### src/rtl/fifo_rd_ctrl.sv
// Read-side controller of the async FIFO: read pointer, EMPTY flag and a one-word FWFT output stage.
// Optional feature macro: FIFO_RD_GRAY_EN (Gray-coded read pointer export; binary copy when undefined).
module fifo_rd_ctrl #(
  parameter int DATA_WIDTH = 8,
  parameter int ADDR_WIDTH = 4
) (
  input  logic                  r_clk,
  input  logic                  r_rst,
  input  logic [ADDR_WIDTH:0]   write_addr_sync,
  input  logic [DATA_WIDTH-1:0] mem_rdata,
  output logic [ADDR_WIDTH-1:0] mem_raddr,
  output logic [ADDR_WIDTH:0]   read_addr,
  output logic [ADDR_WIDTH:0]   read_addr_gray,
  output logic                  EMPTY_flag,
  output logic [DATA_WIDTH-1:0] rd_data,
  output logic                  rd_valid,
  input  logic                  rd_ready,
  output logic                  state_dbg
);

  typedef enum logic {
    S_EMPTY = 1'b0,
    S_FULL  = 1'b1
  } state_t;

  localparam logic [ADDR_WIDTH:0] PTR_ONE = {{ADDR_WIDTH{1'b0}}, 1'b1};

  state_t              state;
  logic                pop;
  logic [ADDR_WIDTH:0] next_addr;
  logic [ADDR_WIDTH:0] next_gray;

  // Handshake: a word moves to the consumer on any edge where rd_valid && rd_ready;
  // rd_valid is held (with rd_data stable) until that happens.
  assign EMPTY_flag = (read_addr == write_addr_sync);
  assign pop        = !EMPTY_flag && (!rd_valid || rd_ready);
  assign next_addr  = read_addr + PTR_ONE;
  assign mem_raddr  = read_addr[ADDR_WIDTH-1:0];
  assign state_dbg  = (state == S_FULL);

`ifdef FIFO_RD_GRAY_EN
  assign next_gray = next_addr ^ (next_addr >> 1);
`else
  assign next_gray = next_addr;
`endif

  always_ff @(posedge r_clk) begin
    if (r_rst) begin
      state          <= S_EMPTY;
      rd_valid       <= 1'b0;
      rd_data        <= '0;
      read_addr      <= '0;
      read_addr_gray <= '0;
    end else begin
      case (state)
        S_EMPTY: begin
          if (pop) begin
            state          <= S_FULL;
            rd_valid       <= 1'b1;
            rd_data        <= mem_rdata;
            read_addr      <= next_addr;
            read_addr_gray <= next_gray;
          end
        end
        S_FULL: begin
          if (pop) begin
            // Consumer took the old word this edge; the next one replaces it.
            rd_data        <= mem_rdata;
            read_addr      <= next_addr;
            read_addr_gray <= next_gray;
          end else if (rd_ready) begin
            state    <= S_EMPTY;
            rd_valid <= 1'b0;
          end
        end
        default: begin
          state    <= S_EMPTY;
          rd_valid <= 1'b0;
        end
      endcase
    end
  end

endmodule

### config.mk
export PLATFORM = ihp-sg13g2
export DESIGN_NAME = fifo_rd_ctrl
export DESIGN_NICKNAME = d
export VERILOG_FILES = /design/src/rtl/fifo_rd_ctrl.sv
export SDC_FILE = /design/constraint.sdc
export NUM_CORES = 1
export LEC_CHECK = 0
export ABC_AREA = 1
export BUFFER_PORTS_ARGS = -buffer_cell sg13g2_buf_2
export CAP_MARGIN = 0
export CORE_AREA = 20 20 83 86
export CTS_CLUSTER_DIAMETER = 30
export CTS_CLUSTER_SIZE = 8
export DETAILED_ROUTE_END_ITERATION = 6
export DIE_AREA = 0 0 103 106
export PLACE_DENSITY_LB_ADDON = 0.05
export SETUP_SLACK_MARGIN = 0.2
export SKIP_CTS_REPAIR_TIMING = 1
export SLEW_MARGIN = 5
export SYNTH_ARGS = -nofsm -noshare
export SYNTH_HDL_FRONTEND = slang
export SYNTH_SLANG_ARGS = --single-unit
### constraint.sdc
create_clock -name r_clk -period 2.3 [get_ports r_clk]
set_clock_uncertainty 0.05 [all_clocks]
set_input_delay 0.115 -clock r_clk [delete_from_list [all_inputs] [get_ports r_clk]]
set_output_delay 0.115 -clock r_clk [all_outputs]
set_load 0.02 [all_outputs]
==> results of run 1 <==
[power breakdown]
group	internal (mW)	total [mW]	switching [mW]
clock network	0.0442	0.105	0.0607
logic	0.0463	0.110	0.0637
registers	0.375	0.386	0.0117
[worst register-to-register path: cells and delay by family, from the launching register on]
kind                   cells  stage delay, ps
AND/OR/NAND/NOR            6             360
flip-flops                 1             270
buffers and inverters      2             270
XOR/XNOR                   1             160
[layout make-up]
type                    count  area [um2]
clock buffers               5        45.4
clock inverters             1        5.44
tie cells                  15         109
repair buffers             46         406
inverters                  16        92.5
flip-flops and latches     15         735
multi-input cells          77         751
fillers                   226        1630
[flip-flops by register name, summed over array words and instances, names as in the netlist]
signal,count
rd_data,8
read_addr_gray,5
rd_valid,1
state_dbg,1
[placed cells by master, fill, tap and decap left out, drive strengths merged]
| master | n |
|---|---|
| a21oi | 4 |
| buf | 51 |
| dfrbpq | 15 |
| inv | 17 |
| nand2 | 22 |
| nand3 | 15 |
| nor2 | 23 |
| nor2b | 3 |
| nor3 | 2 |
| o21ai | 2 |
| tiehi | 15 |
| xnor2 | 3 |
| xor2 | 3 |
[per-layer routing]
metal | track usage [%] | wire length [um]
Metal5 | 0 | 0
Metal2 | 11.6 | 1880
Metal3 | 7.24 | 1470
Metal4 | 0 | 18
[worst min path at each step]
stage,start,endpoint
finish,r_rst,state_dbg$_SDFF_PP0_
global route,r_rst,state_dbg$_SDFF_PP0_
CTS,r_rst,state_dbg$_SDFF_PP0_
detailed placement,r_rst,state_dbg$_SDFF_PP0_
global placement,r_rst,state_dbg$_SDFF_PP0_
floorplan,r_rst,rd_valid$_SDFFE_PP0P_
[metrics by stage]
stage	cell area, um2	util, %
floorplan	1800	-
global route	2140	56.8
CTS	2140	56.8
global placement	2090	55.5
finish	2140	56.8
detailed placement	2090	55.5
[cells by family (layout without fill, tap and decap cells)]
| logic type | Yosys count | count (layout) | share of synthesized area (%) |
|---|---|---|---|
| buffers and inverters | 28 | 68 | 11.9 |
| xor gates and xnor gates | 6 | 6 | 5.14 |
| AOI/OAI and AO/OA | 6 | 6 | 3.21 |
| other | 1 | 15 | 0.428 |
| DFF | 15 | 15 | 43.4 |
| and+or+nand+nor | 65 | 65 | 36.0 |
==> summary.txt, run 1 <==
Run status
  • Outcome: complete, no violations

GRT
  • GRT overflow: 0
  • Largest net degree at the start of global routing: 9
  • Global Route Usage Sum: 4.55%
  • First-pass GRT wire length: approximately 5.1 mm
  • Vias in the first global route: 850
  • Initial antenna violation count: 0

Timing
  • Setup TNS Final: 0 ps
  • Final hold violations: 0
  • Fmax: about 800 MHz
  • Unrepaired setup endpoints after global routing: false
  • Final max-slew violation count: 0
  • Shortest period the worst path allows: 1240 ps
  • Hold Slack: between 30 and 40 ps
  • Finish-stage setup viols: 0
  • Setup ws final: around 1100 ps
  • Slew @ Worst Pin: between 150 and 200 ps
  • Max-fanout violation count: 0
  • Period utilisation layout: between 50% and 60%
  • Slew headroom: 92.8%

CTS
  • Clock Sinks: 15
  • CTS buffer count: 5
  • Root buf cell: buf_2
  • Clk slew on worst S/H paths: around 50 ps
  • CTS tree: done
  • Skew-Pair Late Insertion Delay: approximately 190 ps
  • Clock Path Buffers: 2
  • H-Tree Depth: 2

Finish
  • Fraction of layout cells with a size suffix above 1: 42.3%
  • Layout Nets: about 190
  • Antenna diode count: 0
  • Layout Area Growth over Synthesis: 26.6%
  • Post-Layout Cell Count: between 150 and 200

Worst setup path
  • CP Capture Type: flip-flop
  • CP delay by family, top: simple AND/OR/NAND/NOR gates
  • WP buf/inv: 2
  • Crit Path Class: reg2reg
  • Worst Path Max Fanout: 8
  • Crit path required time: 2320 ps
  • R2r setup slk: between 1000 and 1500 ps
  • Crit path to: rd_data[6]$_SDFFE_PP0P_
  • Slowest stage delay, CP: approximately 270 ps
  • Data arrival, critical path: about 1300 ps
  • Setup crit start: read_addr_gray[0]$_SDFFE_PP0P_
  • CP max-delay cell: dfrbpq_1
  • R2r endpoint: rd_data[6]$_SDFFE_PP0P_
  • Critical path depth: 9
  • Worst reg-to-reg path cell count: 9
  • Worst path cell trace: xnor2_1 -> nand2_2 -> nor2b_2 -> nand2_2 -> buf_1 -> buf_1 -> nand3_1 -> nand2_2 -> nor2_2
  • Setup crit start kind: flip-flop
  • Most Frequent Cell on Critical Path: nand2_2
  • Crit Reg-Reg Startpoint: read_addr_gray[0]$_SDFFE_PP0P_

Synth
  • Top cells by count, synth: nor2_2, dfrbpq_1, inv_1, nand3_1, nand2_1
  • Area of the mapped netlist: approximately 0.0017 mm2
  • Warnings, synthesis: 1
  • Cell taking the most area after synthesis: dfrbpq_1
  • Top FF cell, synth: dfrbpq_1
  • Top-count cell post-synth: nor2_2
  • Post-Syn Instances: 121
  • Synthesized flop and latch total: 15
  • Syn Area/Cell: around 14 um2
  • Sequential area share after synthesis: between 40% and 50%
  • Yosys top cell area share: a little over two fifths
  • Area contributors post-synth: dfrbpq_1, nor2_2, nand3_1, nand2_2, nand2_1
  • Netlist cell types: 18

Floorplan
  • I/O Pins: 41
  • Die Area: between 0.01 and 0.015 mm2
  • Die span in y: between 100 and 150 um
  • CORE AREA: 0.00377 mm2
  • Starting density of the core: between 40% and 50%
  • Tapcells: 0
  • # rows: 16
  • Die W: a little over 100 um

Routing
  • WL/cell: 19.2 um
  • Antenna viol nets, final: 0
  • DRC viols: 0
  • Routed wire length: around 3.4 mm
  • Total number of vias: around 800
  • DR pass1 iterations: 4
  • DRC marker count from the first detailed-route iteration: 35
  • Drt via density: about 4.5

Placed design
  • HPWL Detailed: 2.79 mm
  • GPL Wtd Cong: ~0.49
  • IO buf count: 40
  • Worst slack at placement: 1070 ps
  • Placed instance count: ~170

Run
  • MaxCap Viol Count: 0

Min path
  • Hold Path Class: in2reg
  • Hold path cells: 2

Pwr
  • VDD IR max: 3.82 mV
  • Leakage: between 100 and 150 nW
  • Cell Pwr Density: roughly 280 mW/mm2
  • Final Power: approximately 0.60 mW
No activity file was read; power rests on OpenSTA's default activity.
==> run 2, diff against run 1 <==
==> constraint.sdc (replaced) <==
create_clock -name r_clk -period 1.2 [get_ports r_clk]
set_clock_uncertainty 0.05 [all_clocks]
set_input_delay 0.06 -clock r_clk [delete_from_list [all_inputs] [get_ports r_clk]]
set_output_delay 0.06 -clock r_clk [all_outputs]
set_load 0.02 [all_outputs]
==> summary.txt, run 2 (same netlist as run 1, synthesis figures left out) <==
Finish
  • Most common cell after layout, fill and taps aside: buf_2
  • Final Cell Area: 0.00244 mm2
  • Multi-input gate area: roughly 780 um2
  • Antenna diode count: 0
  • Number of flip-flops in the largest register: 8
  • Post-Layout Cell Count: 198
  • Fraction of layout cells with a size suffix above 1: between 40% and 50%
  • # fillers: 222
  • Commonest non-fill, non-tap cells in the layout: buf_2, buf_1, nor2_2
  • Top Registers: rd_data (8), read_addr_gray (5)
  • Layout Nets: between 200 and 250
  • Largest Register: rd_data
  • Layout Area Growth over Synthesis: 43.9%
  • Storage element area: 740 um2

Min path
  • Hold path startpoint: rd_ready
  • Hold Path Class: in2reg

Placed design
  • IO buf count: 40
  • GPL Wtd Cong: approximately 0.54
  • Placed inst area: 0.00212 mm2
  • HPWL Detailed: 2.83 mm
  • Placed instance count: roughly 170

Routing
  • Drt via density: ~4.3
  • Routed wire length: ~3.6 mm
  • Antenna viol nets, final: 0
  • DR pass1 iterations: 4
  • DRC marker count from the first detailed-route iteration: 21
  • Total number of vias: between 800 and 900
  • Routed wl Metal4: about 21 um
  • WL/cell: ~18 um
  • Top routing layer in use: Metal4
  • DRC viols: 0
  • DRT Metal2 WL: between 2 and 2.5 mm
  • Metal3 wire len: 1.51 mm

CTS
  • Root buf cell: buf_2
  • Clock Path Buffers: 2
  • Clk slew on worst S/H paths: ~50 ps
  • CTS tree: done
  • Clock Sinks: 15
  • Skew-Pair Late Insertion Delay: 180 ps
  • H-Tree Depth: 2
  • CTS buffer count: 5

Pwr
  • Cell Pwr Density: ~500 mW/mm2
  • Sequential share of power: between 60% and 70%
  • Share of power burned in the clock network: between 10% and 20%
  • Switching Share: 22.5%
  • Internal power: 0.951 mW
  • VDD IR max: between 5 and 6 mV
  • Sw power: 0.277 mW
  • Leakage: 96.0 nW
  • Comb pwr share: between 20 and 25%

GRT
  • Largest net degree at the start of global routing: 9
  • Global Route Usage Sum: 4.72%
  • Vias in the first global route: 878
  • Initial antenna violation count: 0
  • First-pass GRT wire length: approximately 5.5 mm
  • GRT overflow: 0

Timing
  • Slew @ Worst Pin: about 210 ps
  • Final hold violations: 0
  • Final max-slew violation count: 0
  • Unrepaired setup endpoints after global routing: true
  • Setup TNS Final: 0 ps
  • Fmax: 967 MHz
  • Period utilisation layout: 86.2%
  • Slew headroom: between 90% and 100%
  • Hold Slack: 52.6 ps
  • Shortest period the worst path allows: 1030 ps
  • Finish-stage setup viols: 0
  • Max-fanout violation count: 0

Floorplan
  • Tapcells: 0
  • # rows: 16
  • Die span in y: 106 um
  • CORE AREA: 0.00377 mm2
  • Starting density of the core: between 40% and 50%
  • I/O Pins: between 40 and 50
  • Die Area: roughly 0.011 mm2
  • Die W: 103 um

Worst setup path
  • Setup crit start: read_addr_gray[1]$_SDFFE_PP0P_
  • Crit path required time: 1210 ps
  • Data arrival, critical path: ~1100 ps
  • Crit Path Class: reg2reg
  • Setup crit start kind: flip-flop
  • Crit Reg-Reg Startpoint: read_addr_gray[1]$_SDFFE_PP0P_
  • Worst Path Max Fanout: 4
  • CP Capture Type: flip-flop

Run
  • MaxCap Viol Count: 0

Run status
  • Outcome: complete, no violations
==> run 2: cell count changes in the layout (fill, tap and decap cells not counted), sizes merged <==
cell,before,now
buf,51,73
dlygate4sd3,0,1
==> run 2: worst max-delay path, cell delays in order, from the launching register on <==
cell	delay, ps
dfrbpq_1	220
xnor2_1	120
nor2b_2	140
nand2_2	90
nand2_2	70
buf_2	100
nand2_1	60
a21oi_2	60
==> run 2: worst paths after layout <==
path | depth (start not counted) | to | slack (ps)
setup / recovery | 7 | read_addr_gray[4]$_SDFFE_PP0P_ | 170
hold / removal | 4 | state_dbg$_SDFF_PP0_ | 50
setup reg to reg | 7 | read_addr_gray[4]$_SDFFE_PP0P_ | 170
hold reg to reg | 2 | rd_data[4]$_SDFFE_PP0P_ | 260
==> run 2: layer usage <==
layer | vias up | track usage, %
Metal5 | - | 0
Metal4 | 0 | 0
Metal3 | 6 | 7.11
Metal2 | 339 | 12.6
Metal1 | 510 | -
==> run 2: area by class of cell <==
cell class	instances	area share (%)
repair buffers	67	26.9
multi-input cells	77	31.8
inverters	16	3.79
tie cells	15	4.46
clock inverters	1	0.223
clock buffers	7	2.46
flip-flops and latches	15	30.4
==> run 2: stage by stage <==
step	power (mW)	setup WS, ps	utilization, %
floorplan	0.894	202	-
global placement	0.967	126	56.1
detailed placement	0.971	68.7	56.1
CTS	1.20	74.9	57.8
global route	1.29	77.5	64.6
finish	1.23	166	64.6
==> run 2: power by group through the flow <==
stage	Combinational, mW	Sequential [mW]	Clock, mW
after floorplan	0.124	0.770	0
after global placement	0.217	0.749	0
after detailed placement	0.221	0.750	0
after CTS	0.222	0.740	0.233
after global routing	0.295	0.741	0.255
final	0.268	0.739	0.221
==> run 3, diff against run 2 <==
--- a/config.mk
+++ b/config.mk
@@ -5,7 +5,6 @@
 export SDC_FILE = /design/constraint.sdc
 export NUM_CORES = 1
 export LEC_CHECK = 0
-export ABC_AREA = 1
 export BUFFER_PORTS_ARGS = -buffer_cell sg13g2_buf_2
 export CAP_MARGIN = 0
 export CORE_AREA = 20 20 83 86
==> summary.txt, run 3 <==
GRT
  • Metal2 usage: a little over a tenth
  • Global Route Usage Sum: under 10%
  • GRT overflow: 0
  • Metal4 usage: 0%
  • Metal3 Usage GRT: between 8 and 9%
  • Initial antenna violation count: 0
  • Largest net degree at the start of global routing: 9
  • Vias in the first global route: ~890
  • Busiest metal layer after global routing: Metal2
  • First-pass GRT wire length: approximately 5.3 mm

Synth
  • Netlist cell types: 24
  • Yosys top cell area share: between 40% and 50%
  • Xor and xnor area share after synthesis: roughly 4.4%
  • Largest family of logic cells by synthesized area: simple AND/OR/NAND/NOR gates
  • Top FF cell, synth: dfrbpq_1
  • Post-Syn Instances: 101
  • Synthesized flop and latch total: 15
  • Syn Area/Cell: roughly 16 um2
  • Top-count cell post-synth: nor2b_1
  • Top cells by count, synth: nor2b_1, dfrbpq_1, buf_1, mux2_1, nor2_1
  • Mux cell area share after synthesis: a little over an eighth
  • Sequential area share after synthesis: 44.8%
  • Complex-gate fraction of the synthesized area: between 6 and 7%
  • Cell taking the most area after synthesis: dfrbpq_1
  • Area of the mapped netlist: 0.00164 mm2
  • Area contributors post-synth: dfrbpq_1, mux2_1, nor2b_1, buf_1, nor2_1
  • Simple-gate share of the synthesized area: between 20% and 30%
  • Warnings, synthesis: 1

Worst setup path
  • Setup crit start: read_addr_gray[3]$_SDFFE_PP0P_
  • Crit Reg-Reg Startpoint: read_addr_gray[3]$_SDFFE_PP0P_
  • Crit path required time: 1090 ps
  • Slowest stage delay, CP: ~210 ps
  • CP delay by family, top: flip-flops
  • Crit Path Class: reg2out
  • Worst Path Max Fanout: 4
  • CP max-delay cell: dfrbpq_2
  • Data arrival, critical path: slightly above 900 ps
  • CP Capture Type: output pin
  • WP buf/inv: 2
  • Setup crit start kind: flip-flop
  • Worst path cell trace: xnor2_1 -> nand3_1 -> buf_2 -> nor2_2 -> buf_8

Finish
  • Largest Register: rd_data
  • Commonest non-fill, non-tap cells in the layout: buf_2, buf_1, nor2b_1
  • Most common cell after layout, fill and taps aside: buf_2
  • Layout Area Growth over Synthesis: 39.1%
  • Storage element area: 744 um2
  • Antenna diode count: 0
  • Top Registers: rd_data (8), read_addr_gray (5)
  • Fraction of layout cells with a size suffix above 1: a little over a third
  • Number of flip-flops in the largest register: 8
  • # fillers: between 200 and 250
  • Multi-input gate area: roughly 800 um2
  • Final Cell Area: ~0.0023 mm2
  • Final core utilization: between 60% and 70%
  • Layout Nets: between 150 and 200

Placed design
  • Worst slack at placement: 134 ps
  • Placed inst area: ~0.0021 mm2
  • HPWL Detailed: around 2.7 mm
  • IO buf count: 40
  • GPL Wtd Cong: between 0.5 and 0.6

Floorplan
  • Die W: 103 um
  • I/O Pins: between 40 and 50
  • Tapcells: 0
  • Die span in y: roughly 110 um
  • Starting density of the core: a little over two fifths
  • CORE AREA: between 0.003 and 0.004 mm2
  • Die Area: about 0.011 mm2
  • # rows: 16

CTS
  • CTS buffer count: 5
  • CTS tree: done
  • Root buf cell: buf_2
  • H-Tree Depth: 2
  • Skew-Pair Late Insertion Delay: 190 ps
  • Clock Path Buffers: 2
  • Clk slew on worst S/H paths: roughly 60 ps
  • Clock Sinks: 15

Timing
  • Slew @ Worst Pin: around 170 ps
  • Setup ws final: around 170 ps
  • Period utilisation layout: around 85%
  • Finish-stage setup viols: 0
  • Hold Slack: between 40 and 50 ps
  • Setup TNS Final: 0 ps
  • Fmax: roughly 1000 MHz
  • Slew headroom: around 93%
  • Final max-slew violation count: 0
  • Shortest period the worst path allows: 1030 ps
  • Final hold violations: 0
  • Unrepaired setup endpoints after global routing: true
  • Max-fanout violation count: 0

Routing
  • Drt via density: around 4.9
  • DRC marker count from the first detailed-route iteration: 42
  • Antenna viol nets, final: 0
  • Routed wire length: about 3.5 mm
  • DRC viols: 0
  • DR pass1 iterations: 4
  • WL/cell: around 20 um
  • Routed wl Metal4: 26 um
  • DRT Metal2 WL: 1.75 mm
  • Metal3 wire len: about 1.7 mm
  • Total number of vias: 843

Run
  • MaxCap Viol Count: 0

Min path
  • Hold Path Class: in2reg
  • Hold path startpoint: rd_ready

Pwr
  • VDD IR max: 3.39 mV
  • Leakage: 103 nW
  • Cell Pwr Density: around 540 mW/mm2

Run status
  • Outcome: complete, no violations
==> run 3: changes by cell type after synthesis, moves of 2 or more <==
cell	delta
buf_1	+3
buf_4	-3
inv_1	-12
mux2_1	+12
nand2_1	-12
nand2_2	-10
nand2b_1	+2
nand3_1	-11
nand4_1	+2
nor2_2	-15
nor2b_1	+19
nor2b_2	-2
==> run 3: logic make-up (layout without fill, tap and decap cells) <==
logic type / Yosys count / in the layout
other cells: 1 / 15
mux: 12 / 12
xor+xnor: 5 / 5
buf+inv: 16 / 74
simple gates: 42 / 42
compound gates: 10 / 10
flops: 15 / 15
==> run 3: tightest hold or removal path: cells and delay by family <==
| family | cells | cell delay (ps) |
|---|---|---|
| AND/OR/NAND/NOR | 1 | 70 |
| buffers and inverters | 1 | 70 |
| AO/OA/AOI/OAI | 1 | 50 |
==> run 3: metrics by stage <==
stage	power [mW]	std cells
after global placement	0.999	151
after floorplan	0.917	115
final	1.24	173
after global routing	1.30	173
after CTS	1.23	159
after detailed placement	1.00	151
==> run 3: per-layer routing <==
metal	part of all wire, %	vias up
Metal1	-	464
Metal2	51	373
Metal3	49	6
Metal4	0.75	0
Metal5	0	-
==> run 3: final timing paths <==
path                                  end  slack [ps]  cells after the start
setup / recovery               EMPTY_flag         170                      5
hold / removal       state_dbg$_SDFF_PP0_          40                      3
hold reg to reg      state_dbg$_SDFF_PP0_         290                      2
setup reg to reg  rd_data[5]$_SDFFE_PP0P_         210                      5
==> run 3: power breakdown <==
| group | switching [mW] | internal [mW] |
|---|---|---|
| Sequential | 0.0130 | 0.722 |
| Combinational | 0.143 | 0.132 |
| Clock | 0.127 | 0.104 |
==> run 3: layout make-up <==
cell class	instances	area share, %
clock buffer	7	2.62
clock inverter	1	0.238
inverter	3	0.715
multi-input combinational	69	34.3
sequential	15	32.6
tie	15	4.77
timing repair buffer	63	24.8
